===== src/rtl/instruction_encoder_pkg.sv =====
// Shared constants and types for the instruction encoder.
// Opcodes, immediate-format select and immediate range limits.
package instruction_encoder_pkg;

    localparam int INSTR_WIDTH = 32;
    localparam int IMM_MIN     = -2048;
    localparam int IMM_MAX     = 2047;

    localparam logic [6:0] OPC_LOAD   = 7'b0000011;
    localparam logic [6:0] OPC_OP_IMM = 7'b0010011;
    localparam logic [6:0] OPC_STORE  = 7'b0100011;

    typedef enum logic {
        IMM_I = 1'b0,
        IMM_S = 1'b1
    } imm_sel_e;

endpackage


===== src/rtl/instruction_encoder_imm_packer.sv =====
// Combinational field packing plus signed 12-bit immediate range check.
// Ports: imm_sel/opcode/funct3/rd/rs1/rs2/imm_value in; word, imm_legal out.
module imm_packer
    import instruction_encoder_pkg::*;
(
    input  logic                   imm_sel,
    input  logic [6:0]             opcode,
    input  logic [2:0]             funct3,
    input  logic [4:0]             rd,
    input  logic [4:0]             rs1,
    input  logic [4:0]             rs2,
    input  logic [31:0]            imm_value,
    output logic [INSTR_WIDTH-1:0] word,
    output logic                   imm_legal
);

    logic [11:0] imm12;

    assign imm12 = imm_value[11:0];

    // Fits in 12 bits signed iff bits 31..11 are all copies of the sign.
    assign imm_legal = (&imm_value[31:11]) | ~(|imm_value[31:11]);

    always_comb begin
        word = '0;
        if (imm_sel == IMM_S) begin
            word = {imm12[11:5], rs2, rs1, funct3, imm12[4:0], opcode};
        end else begin
            word = {imm12, rs1, funct3, rd, opcode};
        end
    end

endmodule


===== src/rtl/instruction_encoder.sv =====
// Instruction encoder: single output register with valid/ready handshake,
// emit-address counter, sticky range error and saturating drop counter.
// Ports: clk, reset (sync, active-high); In_Valid/In_Ready request side;
// Imm_Sel, Opcode, Funct3, Rd, Rs1, Rs2, Imm_Value fields; Load_Base,
// Base_Addr; Out_Valid/Out_Ready, Instruction_Code, Instr_Addr;
// Range_Error, Drop_Count status.
module instruction_encoder
    import instruction_encoder_pkg::*;
(
    input  logic                   clk,
    input  logic                   reset,
    input  logic                   In_Valid,
    output logic                   In_Ready,
    input  logic                   Imm_Sel,
    input  logic [6:0]             Opcode,
    input  logic [2:0]             Funct3,
    input  logic [4:0]             Rd,
    input  logic [4:0]             Rs1,
    input  logic [4:0]             Rs2,
    input  logic [31:0]            Imm_Value,
    input  logic                   Load_Base,
    input  logic [31:0]            Base_Addr,
    output logic                   Out_Valid,
    input  logic                   Out_Ready,
    output logic [INSTR_WIDTH-1:0] Instruction_Code,
    output logic [31:0]            Instr_Addr,
    output logic                   Range_Error,
    output logic [7:0]             Drop_Count
);

    logic [INSTR_WIDTH-1:0] packed_word;
    logic                   imm_legal;
    logic [31:0]            next_addr;
    logic [31:0]            emit_addr;
    logic                   accept;
    logic                   out_fire;
    logic                   unused_base_lsbs;

    imm_packer u_imm_packer (
        .imm_sel   (Imm_Sel),
        .opcode    (Opcode),
        .funct3    (Funct3),
        .rd        (Rd),
        .rs1       (Rs1),
        .rs2       (Rs2),
        .imm_value (Imm_Value),
        .word      (packed_word),
        .imm_legal (imm_legal)
    );

    assign unused_base_lsbs = ^Base_Addr[1:0];

    assign In_Ready = !Out_Valid || Out_Ready;
    assign accept   = In_Valid && In_Ready;
    assign out_fire = Out_Valid && Out_Ready;

    // A base load in the same cycle as a legal word is used by that word.
    assign emit_addr = Load_Base ? {Base_Addr[31:2], 2'b00} : next_addr;

    always_ff @(posedge clk) begin
        if (reset) begin
            Out_Valid        <= 1'b0;
            Instruction_Code <= '0;
            Instr_Addr       <= '0;
            next_addr        <= '0;
            Range_Error      <= 1'b0;
            Drop_Count       <= '0;
        end else begin
            if (accept && imm_legal) begin
                // Replaces any word leaving this cycle: no bubble.
                Out_Valid        <= 1'b1;
                Instruction_Code <= packed_word;
                Instr_Addr       <= emit_addr;
                next_addr        <= emit_addr + 32'd4;
            end else begin
                if (out_fire) begin
                    Out_Valid <= 1'b0;
                end
                if (Load_Base) begin
                    next_addr <= emit_addr;
                end
            end
            if (accept && !imm_legal) begin
                Range_Error <= 1'b1;
                if (Drop_Count != 8'hFF) begin
                    Drop_Count <= Drop_Count + 8'd1;
                end
            end
        end
    end

endmodule


===== config.mk =====
export PLATFORM = asap7
export DESIGN_NAME = instruction_encoder
export DESIGN_NICKNAME = d
export VERILOG_FILES = /design/src/rtl/instruction_encoder_pkg.sv /design/src/rtl/instruction_encoder_imm_packer.sv /design/src/rtl/instruction_encoder.sv
export SDC_FILE = /design/constraint.sdc
export NUM_CORES = 1
export LEC_CHECK = 0
export BUFFER_PORTS_ARGS = -buffer_cell BUFx2_ASAP7_75t_R
export CAP_MARGIN = 0
export CORE_MARGIN = 0.5
export CORE_UTILIZATION = 40
export CORNER = WC
export CTS_BUF_LIST = BUFx16f_ASAP7_75t_R
export DETAILED_ROUTE_END_ITERATION = 6
export GPL_TIMING_DRIVEN = 0
export PLACE_DENSITY = 0.71
export SLEW_MARGIN = 20
export SYNTH_ARGS = -nofsm -noshare
export SYNTH_HDL_FRONTEND = slang
export SYNTH_SLANG_ARGS = --single-unit

===== constraint.sdc =====
# times in ps, capacitances in fF
create_clock -name clk -period 950 [get_ports clk]
set_input_delay 95 -clock clk [delete_from_list [all_inputs] [get_ports clk]]
set_output_delay 95 -clock clk [all_outputs]
set_load 1 [all_outputs]

==> results of run 1 <==
==> sequential cells by signal (all words and copies together) (netlist names) <==
signal            count
Drop_Count            8
Instr_Addr           32
Instruction_Code     32
Out_Valid             1
Range_Error           1
next_addr            32
==> worst min path at each step <==
| stage | start | to | slack, ps | depth (start not counted) |
|---|---|---|---|---|
| after floorplan | Range_Error$_SDFFE_PP0P_ | Range_Error$_SDFFE_PP0P_ | 77 | 1 |
| after global placement | Range_Error$_SDFFE_PP0P_ | Range_Error$_SDFFE_PP0P_ | 79 | 1 |
| after detailed placement | Range_Error$_SDFFE_PP0P_ | Range_Error$_SDFFE_PP0P_ | 81 | 1 |
| after CTS | Range_Error$_SDFFE_PP0P_ | Range_Error$_SDFFE_PP0P_ | 81 | 1 |
| after global routing | Range_Error$_SDFFE_PP0P_ | Range_Error$_SDFFE_PP0P_ | 86 | 1 |
| final | Range_Error$_SDFFE_PP0P_ | Range_Error$_SDFFE_PP0P_ | 80 | 1 |
==> layout make-up <==
cell class | count | area [um2]
Buffer | 108 | 8.25
Clock buffer | 12 | 3.85
Clock inverter | 3 | 0.773
Fill cell | 1222 | 112
Inverter | 91 | 3.98
Multi-Input combinational cell | 461 | 48.3
Sequential cell | 106 | 30.9
Tap cell | 110 | 3.21
Timing Repair Buffer | 166 | 12.1
==> metrics by stage <==
step,cells,instance area [um2]
2_1_floorplan,766,91.5
3_3_place_gp,1042,107
3_5_place_dp,1042,107
4_1_cts,1057,111
5_1_grt,1057,111
6_report,1057,111
==> cells in the mapped netlist <==
| cell | instances |
|---|---|
| AO221x1 | 1 |
| NAND3x1 | 10 |
| OAI22x1 | 1 |
| XNOR2x2 | 5 |
| BUFx6f | 3 |
| NAND2x1 | 95 |
| OR5x1 | 2 |
| NOR3x1 | 6 |
| AOI21x1 | 10 |
| BUFx4f | 1 |
| AND2x2 | 37 |
| AO21x1 | 31 |
| AOI211x1 | 3 |
| BUFx3 | 8 |
| DFFHQNx1 | 106 |
| AND5x1 | 6 |
| OA211x2 | 74 |
| AND3x1 | 26 |
| INVx1 | 91 |
| AND3x2 | 2 |
| BUFx2 | 96 |
| NOR2x1 | 23 |
| OR4x1 | 17 |
| OR2x2 | 16 |
| AND4x1 | 11 |
| OR3x1 | 24 |
| XOR2x2 | 3 |
| AND2x4 | 1 |
| OA21x2 | 19 |
| AO31x2 | 3 |
| AOI22x1 | 2 |
| AND5x2 | 1 |
| OAI21x1 | 20 |
| AO22x1 | 4 |
| AO211x2 | 1 |
| OA31x2 | 4 |
| AOI221x1 | 1 |
| AO33x2 | 1 |
| OA33x2 | 1 |
==> per-layer routing <==
| layer | track usage (%) | share of wire, % |
|---|---|---|
| M6 | 0 | 0 |
| M2 | 24.2 | 43 |
| M3 | 18.8 | 45 |
| M7 | 0 | 0 |
| M4 | 3.03 | 9.2 |
| M5 | 2.40 | 3.0 |
==> power by group <==
group / switching [mW] / internal, mW
clock: 0.0437 / 0.0696
sequential: 0.00135 / 0.107
combinational: 0.0147 / 0.0137
total: 0.0597 / 0.190
==> cell usage in the layout (no fill, tap or decap), types with 3 or more instances in the layout <==
master and n:
AND3x1 26, AO22x1 4, OR4x1 17, BUFx6f 3
OR3x1 24, AND4x1 11, AND5x1 6, DFFHQNx1 106
AO21x1 31, NOR2x1 23, NOR3x1 6, AOI211x1 3
AO31x2 3, OR2x2 16, NAND2x1 95, BUFx16f 12
BUFx2 262, AND2x2 37, NAND3x1 10, OA21x2 19
XNOR2x2 5, OAI21x1 20, OA31x2 4, BUFx3 8
XOR2x2 3, AOI21x1 10, OA211x2 74, INVx1 91
==> logic make-up (layout without fill, tap and decap cells) <==
kind of cell / Yosys count / in the layout / synth area share, %
xor gates and xnor gates: 8 / 8 / 1.40
and+or+nand+nor: 277 / 277 / 28.8
DFF: 106 / 106 / 33.8
AOI/OAI and AO/OA: 176 / 176 / 22.6
buffers and inverters: 199 / 380 / 13.4
==> flow_summary.toml, run 1 <==
[outcome]
status = "complete, no violations"

[timing]
clock.fmax_ghz = 1.91
setup_tns_ps = 0
holdWs_ps = 80.1
final-hold-violation-count = 0
clock_skew_ps = 7.35
fin_crit_sh_pct = 55.1
max_slew.worst_pin.slew_ps = 108
rsz0062_at_grt = "no"
post-route-worst-setup-slack_ps = 426
finalCriticalPeriod_ps = 524
final-setup-viol-count = 0
slew_viol_final = 0
maxSlewHeadroom_pct = 66.2

[critical_path]
rr_startpoint = "Out_Valid$_SDFFE_PP0P_"
cp_top_family = "buffers and inverters"
cp_max_fo = 10
r2r_end = "next_addr[11]$_SDFFE_PP0P_"
crit_top_cell = "BUFx2"
endpoint_kind = "register"
crit_start = "Out_Valid$_SDFFE_PP0P_"
cp.required_ps = 997
cpMaxStageDelayCell = "DFFHQNx1"
cp.depth = 8
path_class = "reg2reg"
cp_data_arrival_time_ps = 571
reg2reg_depth = 8
cp-start-kind = "register"
crit_path_end = "next_addr[11]$_SDFFE_PP0P_"
cp_num_buf_inv = 3
r2r_setup_slack_ps = 426
cpPeakStageDelay_ps = 95
cp_cell_sequence = "OA21x2 -> BUFx2 -> AND3x1 -> AO33x2 -> BUFx2 -> BUFx2 -> AND5x1 -> OA31x2"

[synthesis]
synth_fp_nets = 861
synth_top_area_share_pct = 33.8
synth_cell_types = 39
yosysSeqAreaShare_pct = 33.8
synth.area.top_cells = "DFFHQNx1 34%, OA211x2 9.4%, NAND2x1 9.1%"
avgSynthCellArea_um2 = 0.119
yosys.area.top_type = "DFFHQNx1"
netlist_instances = 766
ys_seq_elements = 106
syn-cell-area_um2 = 91.5
synth_warnings = 1

[global_route]
grt_pass1_vias = 6710
grt_pass1_wl_mm = 3.31
grt_max_degree = 19
overflow = 0
grt_use_total_pct = 9.88

[power]
power_mw = 0.251
ir_drop_uv = 1080
leakagePower_nw = 1580
p_per_area_nw_per_um2 = 2250

[layout]
n_antenna_cell = 0
post-route-util_pct = 49.8
nets = 1038
drive_above_1_share_pct = 48.3
syn_to_final_growth_pct = 21.8

[route]
first_pass_iters = 4
wl_per_cell_um = 1.99
drt_iter0_drc = 100
postRouteAntennaNets = 0
wl_m4_um = 193
wl_mm = 2.10
drt_drc_violations_left = 0
wl_m2_um = 895
m3_length_um = 951
num_vias = 7158
via_per_inst = 6.77

[floorplan]
die_h_um = 16.1
ios = 170
core_area_um2 = 224
std_cell_rows = 55
die_x_um = 16.1
die_area_um2 = 260
start_util_pct = 40.9

[clock_tree]
cts_setup_buffers = 0
clkSlewWorstSetupHoldPaths_ps = 20
tritoncts = "done"
insertion_delay_ps = 70
hold_buffers = 0
cts_buffers = 9
clockBufferDepth = 2
clock-sinks = 106
cts_resized = 0
htree_levels = 3
root_buffer = "BUFx16f"

[job]
drv_cap = 0

[placed_design]
dpl_worst_slack_ps = 401
portBuffers = 166
post-dp-hpwl_mm = 1.62
gp_congestion = 0.573

[hold_path]
hp-class = "reg2reg"
Power figures use the tool's default switching activity.
==> run 2, diff against run 1 <==
==> constraint.sdc (replaced) <==
# times in ps, capacitances in fF
create_clock -name clk -period 530 [get_ports clk]
set_input_delay 53 -clock clk [delete_from_list [all_inputs] [get_ports clk]]
set_output_delay 53 -clock clk [all_outputs]
set_load 1 [all_outputs]
==> run 2 against run 1 <==
Die area unchanged. Total power up 79%. Worst setup slack worse by 400 ps. Global-route usage unchanged. Fmax up 3.9%. Clock-buffer cell count unchanged. Register-to-register slack worse by 400 ps. Non-clock buffer count up 2. Sequential cell count unchanged. Final area up 0.14%. First-iteration DRC count down 4.0%. Via count up 0.71%.
==> flow_summary.toml, run 2 (synthesis gave the netlist of run 1 again) <==
[placed_design]
dpl.cell_count = 1042
post-dp-hpwl_mm = 1.62
portBuffers = 166
dpl_worst_slack_ps = 7.88
gp_congestion = 0.573

[layout]
top_regs = "Instr_Addr (32), Instruction_Code (32), next_addr (32)"
n_antenna_cell = 0
syn_to_final_growth_pct = 22.0
nets = 1040
drive_above_1_share_pct = 48.4
final_common_cell = "BUFx2"
seq_area_um2 = 30.9
multi_input_area_um2 = 48.3
layout_common_cells = "263 x BUFx2, 106 x DFFHQNx1, 95 x NAND2x1"
fill_cells = 1225
fin_cells = 1059

[power]
ir_drop_uv = 1940
clkPwrFrac_pct = 45.2
p_sw_share_pct = 23.8
power.internal_mw = 0.340
p_switching_mw = 0.107
pwr-share-comb_pct = 11.6
pwr-share-seq_pct = 43.2
p_per_area_nw_per_um2 = 4020
leakagePower_nw = 1580

[floorplan]
std_cell_rows = 55
die_h_um = 16.1
die_x_um = 16.1
die_area_um2 = 260
core_area_um2 = 224
ios = 170
start_util_pct = 40.9

[timing]
post-route-worst-setup-slack_ps = 25.8
clock.fmax_ghz = 1.98
max_slew.worst_pin.slew_ps = 108
finalCriticalPeriod_ps = 504
fin_crit_sh_pct = 95.1
slew_viol_final = 0
setup_tns_ps = 0
clock_skew_ps = 7.37
maxSlewHeadroom_pct = 66.3
rsz0062_at_grt = "no"
final-hold-violation-count = 0
final-setup-viol-count = 0

[clock_tree]
tritoncts = "done"
clkSlewWorstSetupHoldPaths_ps = 20
root_buffer = "BUFx16f"
hold_buffers = 0
clockBufferDepth = 2
insertion_delay_ps = 70
htree_levels = 3
cts_buffers = 9
clock-sinks = 106

[global_route]
grt_use_total_pct = 9.88
overflow = 0
grt_pass1_wl_mm = 3.31
grt_pass1_vias = 6710
grt_max_degree = 19

[route]
wl_mm = 2.11
postRouteAntennaNets = 0
via_per_inst = 6.81
drt_drc_violations_left = 0
num_vias = 7209
wl_per_cell_um = 1.99
drt_iter0_drc = 96
first_pass_iters = 4

[critical_path]
path_class = "reg2reg"
r2r_end = "next_addr[30]$_SDFFE_PP0P_"
cp_data_arrival_time_ps = 554
cp.required_ps = 579
cp-start-kind = "register"
endpoint_kind = "register"
reg2reg_depth = 9
crit_start = "Out_Valid$_SDFFE_PP0P_"
r2r_setup_slack_ps = 26
crit_path_end = "next_addr[30]$_SDFFE_PP0P_"
rr_startpoint = "Out_Valid$_SDFFE_PP0P_"
cp_max_fo = 10

[hold_path]
hp-class = "in2reg"

[outcome]
status = "complete, no violations"

[job]
drv_cap = 0
[run 2: metal layers]
layer  GRT usage [%]  wire (um)  vias up  part of all wire [%]
M1                 -          -     2888                     -
M2              24.2        898     3802                    43
M3              18.8        955      428                    45
M4              3.03        194       87                   9.2
M5              2.40         63        4                   3.0
M6                 0          0        0                     0
M7                 0          0        -                     0
[run 2: worst min-delay path by stage]
| stage | cells past startpoint | endpoint | start | slack (ps) |
|---|---|---|---|---|
| floorplan | 1 | Range_Error$_SDFFE_PP0P_ | Range_Error$_SDFFE_PP0P_ | 77 |
| global placement | 1 | Range_Error$_SDFFE_PP0P_ | Range_Error$_SDFFE_PP0P_ | 79 |
| detailed placement | 1 | Range_Error$_SDFFE_PP0P_ | Range_Error$_SDFFE_PP0P_ | 81 |
| CTS | 4 | Out_Valid$_SDFFE_PP0P_ | Out_Ready | 53 |
| global route | 4 | Out_Valid$_SDFFE_PP0P_ | Out_Ready | 55 |
| finish | 4 | Out_Valid$_SDFFE_PP0P_ | Out_Ready | 55 |
[run 2: area by class of cell]
type                       count  share of cell area (%)
multi-input combinational    461                    43.3
sequential                   106                    27.7
timing repair buffer         168                    11.0
buffer                       108                    7.41
inverter                      91                    3.57
clock buffer                  12                    3.45
tap                          110                    2.88
clock inverter                 3                   0.693
[run 2: power by group through the flow]
stage	clock (mW)	sequential, mW	combinational, mW
after floorplan	0	0.199	0.0351
after global routing	0.210	0.194	0.0545
after detailed placement	0	0.199	0.0516
after CTS	0.204	0.194	0.0520
final	0.203	0.194	0.0521
after global placement	0	0.199	0.0515
[run 2: critical path: stages, from the launching register on]
cell and delay, ps:
DFFHQNx1 84, OA21x2 39, BUFx2 49, AND3x1 46, AO33x2 44, BUFx2 44
AND5x1 79, AO31x2 37, OA211x2 37, BUFx2 26
[run 2: what timing repair did]
item                                    4_1_cts  5_1_grt
setup buffers                                 0        2
resized for setup                             0        1
endpoints found under the hold margin         0        0
endpoints found under the setup margin        0        2
[run 2: metrics by stage]
step	instance area (um2)	hold slack [ps]	util [%]	power, mW
final	112	55.3	49.9	0.449
after global routing	112	54.9	49.9	0.459
after CTS	111	53.1	49.8	0.450
after detailed placement	107	81.3	47.7	0.251
after global placement	107	79.3	47.7	0.251
after floorplan	91.5	76.8	-	0.234
==> run 3, diff against run 2 <==
--- a/config.mk
+++ b/config.mk
@@ -8,13 +8,15 @@
 export BUFFER_PORTS_ARGS = -buffer_cell BUFx2_ASAP7_75t_R
 export CAP_MARGIN = 0
 export CORE_MARGIN = 0.5
-export CORE_UTILIZATION = 40
+export CORE_UTILIZATION = 55
 export CORNER = WC
 export CTS_BUF_LIST = BUFx16f_ASAP7_75t_R
 export DETAILED_ROUTE_END_ITERATION = 6
 export GPL_TIMING_DRIVEN = 0
-export PLACE_DENSITY = 0.71
+export PLACE_DENSITY = 0.89
+export REMOVE_ABC_BUFFERS = 1
 export SLEW_MARGIN = 20
 export SYNTH_ARGS = -nofsm -noshare
 export SYNTH_HDL_FRONTEND = slang
 export SYNTH_SLANG_ARGS = --single-unit
+export TNS_END_PERCENT = 50
==> run 3 against run 2 <==
Clock-buffer cell count shrank 3. Fmax fell by 2.7%. Total power is 7.7% lower. Largest cell class unchanged. Largest power group is now sequential cells.
==> flow_summary.toml, run 3 (synthesis gave the netlist of run 1 again) <==
[layout]
drive_above_1_share_pct = 43.7
layout_common_cells = "177 x BUFx2, 106 x DFFHQNx1, 94 x NAND2x1"
post-route-util_pct = 64.6
nets = 955
top_regs = "Instr_Addr (32), Instruction_Code (32), next_addr (32)"
final_common_cell = "BUFx2"
syn_to_final_growth_pct = 15.1
n_antenna_cell = 0
design_area_um2 = 105
fin_cells = 959
fill_cells = 869

[clock_tree]
tritoncts = "done"
clockBufferDepth = 2
root_buffer = "BUFx16f"
hold_buffers = 0
insertion_delay_ps = 68
cts_buffers = 9
clock-sinks = 106
clkSlewWorstSetupHoldPaths_ps = 19
htree_levels = 3

[floorplan]
die_x_um = 13.9
start_util_pct = 56.1
ios = 170
die_area_um2 = 193
die_h_um = 13.9
std_cell_rows = 47
core_area_um2 = 163

[timing]
post-route-worst-setup-slack_ps = 12.0
clock.fmax_ghz = 1.93
maxSlewHeadroom_pct = 56.3
slew_viol_final = 0
final-setup-viol-count = 0
max_slew.worst_pin.slew_ps = 140
fin_crit_sh_pct = 97.7
clock_skew_ps = 6.00
final-hold-violation-count = 0
setup_tns_ps = 0
finalCriticalPeriod_ps = 518

[global_route]
grt_pass1_vias = 6334
grt_max_degree = 41
grt_pass1_wl_mm = 2.87
grt_use_total_pct = 11.2
overflow = 0

[route]
wl_per_cell_um = 1.85
wl_mm = 1.78
num_vias = 6754
postRouteAntennaNets = 0
via_per_inst = 7.04
first_pass_iters = 4
drt_iter0_drc = 163
drt_drc_violations_left = 0

[hold_path]
hp-class = "in2reg"
worstHoldPathCells = 3
hold_start = "Out_Ready"
holdPathEnd = "Out_Valid$_SDFFE_PP0P_"

[critical_path]
cp_max_fo = 14
cp.required_ps = 578
cp_data_arrival_time_ps = 566
rr_startpoint = "Out_Valid$_SDFFE_PP0P_"
endpoint_kind = "register"
path_class = "reg2reg"
r2r_setup_slack_ps = 12
cp-start-kind = "register"
r2r_end = "next_addr[19]$_SDFFE_PP0P_"
reg2reg_depth = 8

[placed_design]
dpl.cell_count = 931
dpl_worst_slack_ps = -117
portBuffers = 167
placed_cell_area_um2 = 101
post-dp-hpwl_mm = 1.31
gp_congestion = 0.570

[power]
p_per_area_nw_per_um2 = 3930
ir_drop_uv = 1750
leakagePower_nw = 1440

[outcome]
status = "complete, no violations"

[job]
drv_cap = 0
run 3: cell types whose count changed in the layout (fill, tap and decap cells not counted), sizes merged:
cell,change
INV,+6
BUF,-88
CKINVDC,-2
run 3: cell type report:
cell class | count | area [um2] | area share [%]
multi-input combinational | 461 | 48.4 | 46.0
sequential | 106 | 30.9 | 29.4
timing repair buffer | 191 | 15.8 | 15.0
inverter | 91 | 4.02 | 3.82
clock buffer | 9 | 2.89 | 2.74
tap | 94 | 2.74 | 2.60
clock inverter | 7 | 0.554 | 0.526
run 3: worst max path at each step:
stage | depth (start not counted) | from | endpoint | slack, ps
after floorplan | 6 | Imm_Value[27] | next_addr[19]$_SDFFE_PP0P_ | -163
after global placement | 7 | Imm_Value[27] | next_addr[19]$_SDFFE_PP0P_ | -308
after detailed placement | 9 | Imm_Value[27] | next_addr[19]$_SDFFE_PP0P_ | -117
after CTS | 8 | Out_Valid$_SDFFE_PP0P_ | next_addr[19]$_SDFFE_PP0P_ | 13
after global routing | 8 | Out_Valid$_SDFFE_PP0P_ | next_addr[19]$_SDFFE_PP0P_ | -0.6
final | 8 | Out_Valid$_SDFFE_PP0P_ | next_addr[19]$_SDFFE_PP0P_ | 12
run 3: worst max-delay path: stages (launching register included):
cell	delay (ps)
DFFHQNx1	95
OAI21x1	39
OR3x1	56
OA33x2	66
BUFx10	47
BUFx10	47
NAND2x2	37
AND5x1	70
AO211x2	38
run 3: routing by layer:
layer | part of all wire [%] | track usage, % | routed length, um | vias to the layer above
M4 | 13 | 3.80 | 228 | 60
M7 | 0 | 0 | 0 | -
M1 | - | - | - | 2719
M5 | 2.7 | 2.97 | 48 | 0
M2 | 39 | 27.3 | 699 | 3526
M6 | 0 | 0 | 0 | 0
M3 | 45 | 20.9 | 801 | 449
run 3: per-stage QoR:
stage                     power [mW]  hold slack, ps
final                          0.414            34.4
after global routing           0.424            31.1
after CTS                      0.415            32.6
after detailed placement       0.249            80.3
after global placement         0.247            79.1
after floorplan                0.229            44.3
run 3: power breakdown:
part	internal, mW	switching (mW)	total [mW]
sequential	0.191	0.00242	0.194
combinational	0.0249	0.0248	0.0508
clock	0.0959	0.0737	0.170
run 3: what timing repair did:
action	CTS	global route
setup buffers	4	8
setup endpoints to repair	11	2
pin swaps	1	2
cloned	0	0
gates resized for setup	1	0
